`config.mk`:
```
export PLATFORM = asap7
export DESIGN_NAME = ram_scan_viewer_flat
export DESIGN_NICKNAME = d
export VERILOG_FILES = /design/src/rtl/ram_scan_viewer_if.sv /design/src/rtl/ram_scan_viewer.sv /design/src/flat_wrapper.sv
export SDC_FILE = /design/constraint.sdc
export NUM_CORES = 1
export LEC_CHECK = 0
export ABC_AREA = 1
export BUFFER_PORTS_ARGS = -buffer_cell BUFx3_ASAP7_75t_R
export CORE_MARGIN = 1
export CORE_UTILIZATION = 40
export CORNER = BC
export CTS_BUF_LIST = BUFx2_ASAP7_75t_R
export CTS_CLUSTER_DIAMETER = 25
export DETAILED_ROUTE_END_ITERATION = 6
export SLEW_MARGIN = 20
export SYNTH_ARGS = -nofsm -noshare
export SYNTH_HDL_FRONTEND = slang
export SYNTH_SLANG_ARGS = --single-unit
export TNS_END_PERCENT = 10
```
`constraint.sdc`:
```
# times in ps, capacitances in fF
create_clock -name CLK -period 360 [get_ports CLK]
set_input_delay 0 -clock CLK [delete_from_list [all_inputs] [get_ports CLK]]
set_output_delay 0 -clock CLK [all_outputs]
set_load 5 [all_outputs]
```
`src/rtl/ram_scan_viewer_if.sv`:
```
// Board-side bundle for the RAM scan viewer: write port, scan controls and display outputs.
interface ram_scan_viewer_if #(
    parameter int DATA_W = 8,
    parameter int ADDR_W = 5
);
    logic [DATA_W-1:0] DATA;
    logic [ADDR_W-1:0] ADDRESS;
    logic              WE;
    logic [1:0]        MODE;
    logic              STEP;
    logic [ADDR_W-1:0] RADDRESS;
    logic [DATA_W-1:0] QD;
    logic              QD_VALID;
    logic              TICK;
    logic              WRAP;

    modport master (
        output DATA, ADDRESS, WE, MODE, STEP,
        input  RADDRESS, QD, QD_VALID, TICK, WRAP
    );

    modport slave (
        input  DATA, ADDRESS, WE, MODE, STEP,
        output RADDRESS, QD, QD_VALID, TICK, WRAP
    );
endinterface

```
`src/rtl/ram_scan_viewer.sv`:
```
// RAM scan viewer: board-written simple-dual-port RAM with a scanning read pointer
// (auto-up, auto-down, manual step, hold) and a registered, write-first read port.
module ram_scan_viewer #(
    parameter int DATA_W   = 8,
    parameter int ADDR_W   = 5,
    parameter int TICK_DIV = 50000000
) (
    input logic             CLK,
    input logic             RESET,
    ram_scan_viewer_if.slave bus
);
    localparam int              DEPTH    = 2 ** ADDR_W;
    localparam int              CNT_W    = (TICK_DIV > 1) ? $clog2(TICK_DIV) : 1;
    localparam logic [CNT_W-1:0] CNT_LAST = CNT_W'(TICK_DIV - 1);
    localparam logic [1:0]      M_DOWN   = 2'b01;
    localparam logic [1:0]      M_STEP   = 2'b10;

    logic [DATA_W-1:0] mem [DEPTH];

    logic [CNT_W-1:0]  cnt;
    logic [CNT_W-1:0]  cnt_eff;
    logic [1:0]        mode_q;
    logic              tick_q;
    logic              step_q;
    logic [ADDR_W-1:0] raddr;
    logic              wrap_q;
    logic [DATA_W-1:0] qd_q;
    logic              qd_valid_q;

    logic              auto_mode;
    logic              adv;
    logic              move_up;
    logic              at_wrap;

    // Advance decode; a mode change is treated as count 0 in the very cycle it happens,
    // so the first tick in the new mode lands exactly TICK_DIV cycles later.
    always_comb begin
        auto_mode = ~bus.MODE[1];
        cnt_eff   = (bus.MODE != mode_q) ? '0 : cnt;
        adv       = (auto_mode && tick_q) ||
                    ((bus.MODE == M_STEP) && bus.STEP && !step_q);
        move_up   = (bus.MODE != M_DOWN);
        at_wrap   = move_up ? (raddr == '1) : (raddr == '0);
    end

    // Scan-rate divider: free-running in auto modes, parked at 0 otherwise.
    always_ff @(posedge CLK) begin
        if (RESET) begin
            cnt    <= '0;
            tick_q <= 1'b0;
            mode_q <= bus.MODE;
        end else begin
            mode_q <= bus.MODE;
            if (!auto_mode) begin
                cnt    <= '0;
                tick_q <= 1'b0;
            end else if (cnt_eff == CNT_LAST) begin
                cnt    <= '0;
                tick_q <= 1'b1;
            end else begin
                cnt    <= cnt_eff + 1'b1;
                tick_q <= 1'b0;
            end
        end
    end

    // Read pointer, wrap flag and STEP history; history resets high so a held STEP is ignored.
    always_ff @(posedge CLK) begin
        if (RESET) begin
            raddr  <= '0;
            wrap_q <= 1'b0;
            step_q <= 1'b1;
        end else begin
            step_q <= bus.STEP;
            wrap_q <= adv && at_wrap;
            if (adv) begin
                raddr <= move_up ? raddr + 1'b1 : raddr - 1'b1;
            end
        end
    end

    // Registered read with write-first bypass when the write hits the scanned word.
    always_ff @(posedge CLK) begin
        if (RESET) begin
            qd_q       <= '0;
            qd_valid_q <= 1'b0;
        end else begin
            qd_valid_q <= !adv;
            if (bus.WE && (bus.ADDRESS == raddr)) begin
                qd_q <= bus.DATA;
            end else begin
                qd_q <= mem[raddr];
            end
        end
    end

    // RAM write port; contents deliberately survive reset.
    always_ff @(posedge CLK) begin
        if (bus.WE) begin
            mem[bus.ADDRESS] <= bus.DATA;
        end
    end

    assign bus.RADDRESS = raddr;
    assign bus.QD       = qd_q;
    assign bus.QD_VALID = qd_valid_q;
    assign bus.TICK     = tick_q && auto_mode;
    assign bus.WRAP     = wrap_q;
endmodule

```
`src/flat_wrapper.sv`:
```
// flat-port wrapper written by rule: the top's interface ports become plain ports
module ram_scan_viewer_flat 
#(
    parameter int DATA_W   = 8,
    parameter int ADDR_W   = 5,
    parameter int TICK_DIV = 50000000
)
  (CLK, RESET, bus_DATA, bus_ADDRESS, bus_WE, bus_MODE, bus_STEP, bus_RADDRESS, bus_QD, bus_QD_VALID, bus_TICK, bus_WRAP);
  ram_scan_viewer_if #(.DATA_W(DATA_W), .ADDR_W(ADDR_W)) bus_i ();
  input logic CLK;
  input logic RESET;
  input wire logic [$bits(bus_i.DATA)-1:0] bus_DATA;
  input wire logic [$bits(bus_i.ADDRESS)-1:0] bus_ADDRESS;
  input wire logic [$bits(bus_i.WE)-1:0] bus_WE;
  input wire logic [$bits(bus_i.MODE)-1:0] bus_MODE;
  input wire logic [$bits(bus_i.STEP)-1:0] bus_STEP;
  output wire logic [$bits(bus_i.RADDRESS)-1:0] bus_RADDRESS;
  output wire logic [$bits(bus_i.QD)-1:0] bus_QD;
  output wire logic [$bits(bus_i.QD_VALID)-1:0] bus_QD_VALID;
  output wire logic [$bits(bus_i.TICK)-1:0] bus_TICK;
  output wire logic [$bits(bus_i.WRAP)-1:0] bus_WRAP;
  assign bus_i.DATA = bus_DATA;
  assign bus_i.ADDRESS = bus_ADDRESS;
  assign bus_i.WE = bus_WE;
  assign bus_i.MODE = bus_MODE;
  assign bus_i.STEP = bus_STEP;
  assign bus_RADDRESS = bus_i.RADDRESS;
  assign bus_QD = bus_i.QD;
  assign bus_QD_VALID = bus_i.QD_VALID;
  assign bus_TICK = bus_i.TICK;
  assign bus_WRAP = bus_i.WRAP;
  ram_scan_viewer #(.DATA_W(DATA_W), .ADDR_W(ADDR_W), .TICK_DIV(TICK_DIV)) u_core (.CLK(CLK), .RESET(RESET), .bus(bus_i));
endmodule
```
==> Word level (Yosys, flattened, before mapping) <==
Memory sizes are Yosys's and may differ from the RTL's. A register that Yosys moved wholly into a read port is not among the register bits.
Cells that the tools add are included.
{ "totals": {"reg_bits": 37, "out_inout_bits": 16, "ram_bits": 256, "in_bits": 19, "memories": 1, "wordCells": 33} }
{ "memory_table": {"columns": ["memory", "words", "word_bits", "read_ports", "rd_ports_with_merged_regs", "write_ports", "line_no", "rtl"], "rows": [
  ["u_core.mem", 32, 8, 1, 1, 1, "ram_scan_viewer.sv:18", "logic [DATA_W-1:0] mem [DEPTH];"]
]} }
{ "classes": {"n_eq_ne": 5, "mux": 6, "bitwise_logic": 1, "reduce_logical": 10, "add_sub_neg": 3} }
{ "ops": {"columns": ["cell", "count"], "rows": [
  ["adder 26 x 1 -> 26 bit, second input constant", 1],
  ["equality test 26 bit, second input constant", 1],
  ["2-to-1 mux 26 bit", 1],
  ["adder 5 x 1 -> 5 bit, second input constant", 1],
  ["equality test 5 bit, second input constant", 1],
  ["logical NOT 5 bit", 1],
  ["2-to-1 mux 5 bit", 1],
  ["subtractor 5 x 1 -> 5 bit, second input constant", 1],
  ["logical AND 1 bit", 4],
  ["2-to-1 mux 1 bit", 4],
  ["OR reduction 3 bit", 1],
  ["equality test 2 bit, second input constant", 1],
  ["logical NOT 1 bit", 2],
  ["!= test 2 x 1 -> 1 bit, second input constant", 1],
  ["!= test 2 bit", 1],
  ["OR reduction 2 bit", 1],
  ["logical OR 1 bit", 1],
  ["NOT 1 bit", 1]
]} }

==> Longest topological paths before layout <==
Gate-level depths: netlist of the first run.
{ "logic_depth": {"depth_word": 5, "depth_mapped": 11, "ltp_nobuf": 10} }

==> Least setup slack after synthesis of the first run <==
Ideal clock, no wire load.
{ "synth_path": {"kind": "flip-flop to flip-flop", "start": "register u_core.raddr[0], in the netlist u_core.bus.RADDRESS[0]", "end": "register u_core.qd_q[4], in the netlist u_core.bus.QD[4] (read register of u_core.mem)", "n_path_buf": 3, "slack_ps": 128.2, "stages_incl_launch_ff": 11, "period_less_slack_ps": 231.8, "arrival_time_ps": 216.7, "t_required_ps": 344.9, "setup_ps": 15.1, "path_cell_list": "DFFHQNx1 -> BUFx2 -> INVx1 -> BUFx2 -> BUFx2 -> OAI21x1 -> NAND2x1 -> AOI21x1 -> NAND3x1 -> NAND2x1 -> AOI21x1"} }
{ "synth_lines": {"columns": ["element", "line_no", "rtl"], "rows": [
  ["from (decl)", "ram_scan_viewer.sv:25", "logic [ADDR_W-1:0] raddr;"],
  ["from (signal assigned)", "ram_scan_viewer.sv:77", "raddr <= move_up ? raddr + 1'b1 : raddr - 1'b1;"],
  ["to (decl)", "ram_scan_viewer.sv:27", "logic [DATA_W-1:0] qd_q;"]
]} }

==> metrics.txt, run 1 <==
Hold Startpoint bus_ADDRESS[3]; post-route minimum period 284 ps; critical path arrival 358 ps; Worst-Margin Slew 188 ps; # H-tree levels 2; top-area cell type share of the netlist area 38.9%; cells resized by post-CTS repair 0; Initial Utilization 40.5%; Critical Path End Type flip-flop; Fmax 3520 MHz; std cell rows 87; die area 663 um^2; critical path's largest stage delay 55 ps; R2R cell count 9; top cells by area, synth DFFHQNx1, NAND2x1, AO21x1; CTS tree done; outcome finished clean; first-pass GRT wire length 7780 um; ys flop type DFFHQNx1; Vias 15.7k; synthesized area per cell 0.123 um^2; GRT overflow 0; drt total wl 5130 um; cell taking the most area after synthesis DFFHQNx1; Seq/Total Area, Yosys 38.9%; CTS Root Cell BUFx2; hpwl dp 3220 um; unrepaired setup endpoints after global routing false; Routed Antenna Nets 0; dpl cells 1946; Worst VDD drop 3.35 mV; vias in the first global route 13.9k; CP max-delay cell DFFHQNx3; leakage 145 nW; # IOs 35; Port Buffer Count 34; Post-synth ARST share 0%; diodes inserted 0; nets@finish 1943; CTS Buf Count 54; flops & latches, synth 301; setup TNS 0 ps; max-cap check violation count 0; crit path kind flip-flop to flip-flop; CP Launch Type flip-flop; Critical Path End u_core.bus.QD[2]; cell area after synthesis 226 um^2; # setup viols final 0; Die Y 25.8 um; HP Class primary input to flip-flop; RR Endpoint u_core.bus.QD[2]; Syn Nets 1859; Clock Skew 7.35 ps; Tot GR Track Use 9.24%; post-route insts no fill 2135; Final Total Pwr 3.22 mW; Post-Syn Instances 1839; worst-path fanout max 96; part of the cycle the worst path needs 78.9%; CP cell instances BUFx6f -> AO21x1 -> AO21x1 -> AOI21x1 -> NOR2x1 -> NAND3x1 -> NAND2x1 -> AOI21x1 -> BUFx2; pin count of the biggest net entering global routing 97; routed wire length on M4 412 um; worst rel slew slack 41.3%; clock transition at the registers of the reported paths 19 ps; gp weighted congestion 0.573; Die Width 25.8 um; drt via density 7.35; Area Growth Syn to Fin 6.59%; fraction of layout cells with a size suffix above 1 24.1%; drt initial violations 287; CP Launch Point u_core.bus.RADDRESS[0]; R2R Path Start u_core.bus.RADDRESS[0]; critical path required time 434 ps; P per Cell Area 13400 mW/mm^2; max-slew violation count 0; Detail Route M3 WL 2330 um; clk sinks 301; library cells used by synthesis 29; routed length on M2 2290 um; Core ar. 557 um^2; reg2reg setup slack 76 ps; First-pass DRT Iterations 4; Syn. warnings 1; mean routed wirelength per cell 2.40 um; DR DRC count 0; clock latency on the worst-skew pair 82 ps; Final Hold Fails 0; Longest Clk Path Bufs 3; Setup Fix Bufs, Post-CTS 0
-- worst max-delay path, delay by kind of cell, from the launching register on --
| kind | cells | cell delay [ps] |
|---|---|---|
| simple gates | 3 | 39 |
| compound gates | 4 | 77 |
| flops | 1 | 55 |
| buf+inv | 2 | 50 |
-- cell usage in the layout, fill, tap and decap left out, types with 11 or more instances in the layout --
| cell | count |
|---|---|
| NAND2x1 | 293 |
| BUFx3 | 43 |
| XOR2x2 | 16 |
| AO21x1 | 280 |
| OA21x2 | 188 |
| DFFHQNx1 | 300 |
| AOI21x1 | 75 |
| AND4x1 | 11 |
| BUFx2 | 179 |
| NOR2x1 | 220 |
| INVx1 | 177 |
| OAI21x1 | 43 |
| AND3x1 | 21 |
| NAND3x1 | 42 |
| AND2x2 | 17 |
-- final cells by class --
type                    instances  area [um^2]
fillers                      2814          316
multi-input cells            1243          121
flip-flops and latches        301         87.8
repair buffers                144         11.6
inverters                     179         7.87
clock buffers                  84         6.12
well taps                     174         5.07
clock inverters                10        0.729
-- where the power goes --
part / total [mW] / switching, mW / internal, mW / leakage (nW)
clock network: 0.806 / 0.489 / 0.317 / 4.14
registers: 1.72 / 0.116 / 1.61 / 44.9
logic: 0.693 / 0.322 / 0.371 / 96.3
-- flip-flops by register name, summed over array words and instances, names as in the netlist --
register	cells
u_core.mem	256
u_core.cnt	26
u_core.bus.QD	8
u_core.bus.RADDRESS	5
u_core.mode_q	2
u_core.bus.QD_VALID	1
u_core.bus.WRAP	1
u_core.step_q	1
u_core.tick_q	1
-- synth_stat cells (all sizes together), types with 17 or more instances --
library cell / n
NOR2: 224
AOI21: 75
AND2: 17
DFFHQN: 301
AO21: 280
NAND3: 42
BUF: 116
OA21: 188
AND3: 21
INV: 179
NAND2: 295
OAI21: 43
-- timing repair --
item,CTS,global route
hold buffers,92,3
endpoints found under the setup margin,0,0
endpoints found under the hold margin,274,27
-- how the worst min path moves through the flow --
stage,end,slack [ps],depth (start not counted)
floorplan,u_core.mode_q[0],-9,0
global placement,u_core.mode_q[0],6,1
detailed placement,u_core.mode_q[0],6,1
CTS,u_core.mem[8][6],0.2,6
global route,u_core.mem[25][0],0.3,6
finish,u_core.mem[8][6],7,6
-- through the flow --
stage | area (um^2) | worst slack [ps] | hold WS [ps] | util (%)
2_1_floorplan | 226 | 128 | -9.20 | -
3_3_place_gp | 227 | 91.2 | 5.56 | 40.7
3_5_place_dp | 227 | 86.3 | 5.77 | 40.7
4_1_cts | 240 | 80.8 | 0.236 | 43.2
5_1_grt | 241 | 67.3 | 0.259 | 43.2
6_report | 241 | 75.9 | 6.62 | 43.2
-- layer usage --
metal / part of all wire [%] / vias to the layer above / track usage, %
M7: 0 / - / 0
M6: 0 / 0 / 0
M5: 1.9 / 0 / 1.56
M4: 8.0 / 96 / 2.19
M3: 45 / 722 / 17.4
M2: 45 / 8746 / 23.9
M1: - / 6135 / -
-- logic make-up after synthesis --
group / share of synthesized area, %
fa+ha+maj: 0.0904
flops: 38.9
buf+inv: 7.32
xor+xnor: 1.43
simple gates: 26.0
compound gates: 26.3
Power figures use the tool's default switching activity.
==> run 2, diff against run 1 <==
==> constraint.sdc (replaced) <==
# times in ps, capacitances in fF
create_clock -name CLK -period 240 [get_ports CLK]
set_input_delay 0 -clock CLK [delete_from_list [all_inputs] [get_ports CLK]]
set_output_delay 0 -clock CLK [all_outputs]
set_load 5 [all_outputs]
==> metrics.txt, run 2 (same netlist as run 1, synthesis figures left out) <==
outcome finished, violations left; failing checks setup timing; Initial Utilization 40.5% (unchanged); CTS tree done; Vias 15.6k (-0.55%); hpwl dp 3300 um (+2.3%); register area 87.8 um^2 (unchanged); # H-tree levels 2 (unchanged); PnR worst setup slack -0.0491 ps (-76.0 ps); max-slew violation count 0 (unchanged); CTS Root Cell BUFx2; post-route minimum period 240 ps (-44.0 ps); Critical Path End Type flip-flop; gp weighted congestion 0.570 (-0.38%); # IOs 35 (unchanged); Worst VDD drop 4.29 mV (+28%); First-pass DRT Iterations 4 (unchanged); Final Hold Fails 0 (unchanged); pin count of the biggest net entering global routing 41 (-58%); GRT overflow 0 (unchanged); most flop-heavy register u_core.mem; die area 663 um^2 (unchanged); drt total wl 5050 um (-1.6%); critical path arrival 311 ps (-47 ps); fraction of layout cells with a size suffix above 1 25.3% (+1.3 points); Longest Clk Path Bufs 3 (unchanged); DR DRC count 0 (unchanged); max FFs per register 256 (unchanged); setup TNS -0.0491 ps (-0.0491 ps); leading cell type in the layout, fill and taps excluded DFFHQNx1; Port Buffer Count 34 (unchanged); Core ar. 557 um^2 (unchanged); # setup viols final 1 (+1); worst-path fanout max 40 (-58%); drt via density 7.20 (-2.0%); critical path required time 311 ps (-123 ps); Die Y 25.8 um (unchanged); unrepaired setup endpoints after global routing false; first-pass GRT wire length 7690 um (-1.1%); std cell rows 87 (unchanged); clk sinks 301 (unchanged); max-cap check violation count 0 (unchanged); drt initial violations 273 (-4.9%); nets@finish 1977 (+1.7%); Die Width 25.8 um (unchanged); Setup Fix Bufs, Post-CTS 0 (unchanged); clock latency on the worst-skew pair 81 ps (about the same); Tot GR Track Use 9.07% (-0.17 points); leakage 152 nW (+4.2%); CP Launch Type flip-flop; Clock Skew 8.16 ps (+0.812 ps); mean routed wirelength per cell 2.33 um (-3.0%); Area Growth Syn to Fin 8.21%; part of the cycle the worst path needs 100% (+21 points); Worst-Margin Slew 122 ps (-65.7 ps); P per Cell Area 19700 mW/mm^2 (+47%); crit path kind flip-flop to flip-flop; clock transition at the registers of the reported paths 19 ps (about the same); diodes inserted 0 (unchanged); HP Class primary input to flip-flop; Routed Antenna Nets 0 (unchanged); vias in the first global route 13.9k (+0.35%); CTS Buf Count 54 (unchanged); most frequent cells in the layout DFFHQNx1, NAND2x1, AO21x1; Fmax 4170 MHz (+18%); Hold WS 8.23 ps (+1.61 ps); worst rel slew slack 61.8% (+21 points); Multi-input gate area 121 um^2 (unchanged); fillers 2845 (+1.1%)
run 2: cell types whose count changed in the layout (fill, tap and decap cells not counted):
cell and change:
BUFx4f +1, INVx2 -2, INVx3 +2, BUFx10 +1, BUFx2 -8, BUFx3 +32, BUFx6f +7, INVx1 -1
BUFx12f +1, INVx8 -1
run 2: metrics by stage:
stage | std cells | utilization, % | area (um^2) | worst slack (ps) | total power, mW
5_1_grt | 2167 | 43.9 | 244 | 0.413 | 4.97
2_1_floorplan | 1839 | - | 226 | 8.22 | 3.54
6_report | 2167 | 43.9 | 244 | -0.0491 | 4.82
3_3_place_gp | 1988 | 41.5 | 231 | 12.2 | 3.65
4_1_cts | 2163 | 43.8 | 244 | 3.61 | 4.84
3_5_place_dp | 1988 | 41.5 | 231 | 9.00 | 3.66
run 2: per-layer routing:
metal / wire length (um) / part of all wire, % / global-route usage (%) / vias to the layer above
M6: 0 / 0 / 0 / 0
M4: 437 / 8.7 / 2.28 / 90
M3: 2250 / 45 / 16.7 / 730
M1: - / - / - / 6200
M5: 96 / 1.9 / 1.69 / 2
M2: 2260 / 45 / 23.7 / 8591
M7: 0 / 0 / 0 / -
run 2: final timing paths:
check	start	end	slack, ps	cells past startpoint
min reg2reg	u_core.mem[18][6]	u_core.mem[18][6]	44	2
min	bus_DATA[7]	u_core.mem[28][7]	8	6
max reg2reg	u_core.bus.RADDRESS[0]	u_core.bus.QD[1]	-0.05	9
max	u_core.bus.RADDRESS[0]	u_core.bus.QD[1]	-0.05	9
run 2: repair_timing:
action,4_1_cts,5_1_grt
setup endpoints to repair,0,4
gates resized for setup,0,4
hold endpoints to repair,281,35
hold buffers,83,4
run 2: area by class of cell:
class	count	area share (%)
repair buffers	178	6.30
multi-input cells	1243	49.7
clock inverters	8	0.227
well taps	174	2.08
inverters	179	3.23
clock buffers	84	2.51
flip-flops and latches	301	35.9
run 2: worst max-delay path, stage by stage (launching register included):
cell      delay [ps]
DFFHQNx3          57
BUFx12f           19
BUFx6f            25
AO21x1            26
AO21x1            16
AO21x1            17
NAND3x1           14
NAND2x1            9
AOI21x1            9
BUFx2             14
run 2: where the power goes:
group,leakage (nW),internal [mW],switching [mW],total [mW]
clock network,4.01,0.469,0.719,1.19
registers,44.9,2.41,0.173,2.58
logic,103,0.563,0.483,1.05
==> run 3, diff against run 2 <==
==> constraint.sdc (replaced) <==
# times in ps, capacitances in fF
create_clock -name CLK -period 240 [get_ports CLK]
set_input_delay 12 -clock CLK [delete_from_list [all_inputs] [get_ports CLK]]
set_output_delay 12 -clock CLK [all_outputs]
set_load 5 [all_outputs]
==> metrics.txt, run 3 (same netlist as run 1, synthesis figures left out) <==
outcome finished, violations left; failing checks setup timing; max FFs per register 256 (unchanged); instance count on the critical path 10 (+1); mean routed wirelength per cell 2.34 um (+0.61%); DR DRC count 0 (unchanged); pin count of the biggest net entering global routing 37 (-9.8%); Final Hold Fails 0 (unchanged); Top delay family on crit path buffers and inverters; CTS Buf Count 54 (unchanged); CP cell instances BUFx6f -> BUFx10 -> AO21x1 -> AO21x1 -> AOI21x1 -> NOR2x1 -> NAND3x1 -> NAND2x1 -> AOI21x1 -> BUFx2; R2R Path Start u_core.bus.RADDRESS[0]; CTS Root Cell BUFx2; critical path required time 310 ps (about the same); Vias 15.8k (+0.95%); First-pass DRT Iterations 5 (+1); Routed Antenna Nets 0 (unchanged); first-pass GRT wire length 7760 um (+0.86%); Critical Path End u_core.bus.QD[7]; max-cap check violation count 0 (unchanged); Worst-Margin Slew 120 ps (-2.54 ps); PnR worst setup slack -0.582 ps (-0.533 ps); CTS tree done; Port Buffer Count 34 (unchanged); nets@finish 1966 (-0.56%); gp weighted congestion 0.567 (-0.58%); clk sinks 301 (unchanged); reg2reg setup slack -0.6 ps (about the same); Tot GR Track Use 9.14% (+0.074 points); Int Pwr 3.41 mW (-1.0%); critical path's largest stage delay 54 ps (-2 ps); hpwl dp 3320 um (+0.83%); # H-tree levels 2 (unchanged); Fmax 4160 MHz (-0.22%); placed cell area 232 um^2 (+0.43%); combinational power share 21.8% (about the same); fillers 2786 (-2.1%); P per Cell Area 19600 mW/mm^2 (-0.59%); critical path arrival 311 ps (about the same); part of the cycle the worst path needs 100% (+0.22 points); switching part of the total 28.6% (+0.046 points); Critical Path End Type flip-flop; drt total wl 5050 um (about the same); post-route cell area 243 um^2 (-0.35%); clock transition at the registers of the reported paths 20 ps (about the same); sequential power share 54.1% (+0.5 points); worst path bufs/invs 3 (unchanged); Die Width 25.8 um (unchanged); GRT overflow 0 (unchanged); Area Growth Syn to Fin 7.83%; drt initial violations 235 (-14%); leading cell type in the layout, fill and taps excluded DFFHQNx1; leakage 152 nW (+0.20%); drt via density 7.32 (+1.6%); die area 663 um^2 (unchanged); Clk pwr share 24.1% (-0.6 points); HP Class primary input to flip-flop; Setup Fix Bufs, Post-CTS 0 (unchanged); fraction of layout cells with a size suffix above 1 24.8% (-0.53 points); # setup viols final 1 (unchanged); final core occ 43.7% (-0.15 points); unrepaired setup endpoints after global routing true; Die Y 25.8 um (unchanged); Psw 1.36 mW (-0.78%); Worst VDD drop 4.78 mV (+11%); # IOs 35 (unchanged); diodes inserted 0 (unchanged); post-route minimum period 241 ps (+0.533 ps); Clock Skew 7.42 ps (-0.744 ps); worst rel slew slack 62.6% (+0.79 points); post-place setup slack 13.2 ps (+4.20 ps); Longest Clk Path Bufs 3 (unchanged); crit path kind flip-flop to flip-flop; Initial Utilization 40.5% (unchanged); clock latency on the worst-skew pair 81 ps (about the same); most frequent cells in the layout DFFHQNx1, NAND2x1, AO21x1; R2R cell count 10 (+1); worst-path fanout max 32 (-20%); vias in the first global route 14.2k (+2.2%); CP max-delay cell DFFHQNx3; Core ar. 557 um^2 (unchanged); max-slew violation count 0 (unchanged); std cell rows 87 (unchanged); RR Endpoint u_core.bus.QD[7]; CP Launch Type flip-flop; CP Launch Point u_core.bus.RADDRESS[0]; most flop-heavy register u_core.mem
run 3: power groups by stage:
stage / sequential [mW] / clock (mW) / combinational, mW
finish: 2.58 / 1.15 / 1.04
CTS: 2.58 / 1.17 / 1.04
global placement: 2.65 / 0 / 1.00
detailed placement: 2.65 / 0 / 1.01
global route: 2.60 / 1.24 / 1.09
floorplan: 2.64 / 0 / 0.906
run 3: metrics by stage:
stage / TNS [ps] / hold WS (ps) / instances / total power, mW
after CTS: 0 / 0.390 / 2150 / 4.79
after floorplan: 0 / 2.80 / 1839 / 3.54
after global routing: -2.84 / 0.788 / 2153 / 4.93
after detailed placement: 0 / 16.4 / 1998 / 3.66
after global placement: 0 / 16.4 / 1998 / 3.66
final: -0.582 / 8.85 / 2153 / 4.77
run 3: repair_timing:
action / in CTS / in global routing
pin swaps: 0 / 0
setup endpoints to repair: 1 / 9
endpoints found under the hold margin: 240 / 22
resized for setup: 1 / 4
hold buffers: 63 / 3
run 3: area by class of cell:
class	instances	area, um^2	area share, %
inverters	179	7.89	3.24
well taps	174	5.07	2.08
flip-flops and latches	301	87.8	36.1
clock buffers	78	5.69	2.34
repair buffers	167	14.8	6.08
multi-input cells	1243	121	49.9
clock inverters	11	0.700	0.287
run 3: how the worst min path moves through the flow:
stage / from / endpoint / depth (start not counted)
2_1_floorplan: bus_MODE[0] / u_core.mode_q[0] / 0
3_3_place_gp: bus_MODE[0] / u_core.mode_q[0] / 1
3_5_place_dp: bus_MODE[0] / u_core.mode_q[0] / 1
4_1_cts: bus_DATA[7] / u_core.mem[31][7] / 5
5_1_grt: bus_DATA[0] / u_core.mem[17][0] / 7
6_report: RESET / u_core.bus.QD[0] / 6
run 3: worst reg2reg max path: cells and delay by family, from the launching register on:
family	cells	stage delay, ps
AO/OA/AOI/OAI	4	78
buffers and inverters	3	63
flip-flops	1	54
AND/OR/NAND/NOR	3	35
run 3: routing by layer:
| layer | GRT usage (%) | wire length [um] |
|---|---|---|
| M2 | 24.0 | 2260 |
| M3 | 17.2 | 2280 |
| M4 | 1.77 | 403 |
| M5 | 1.64 | 107 |
| M6 | 0 | 0 |
| M7 | 0 | 0 |
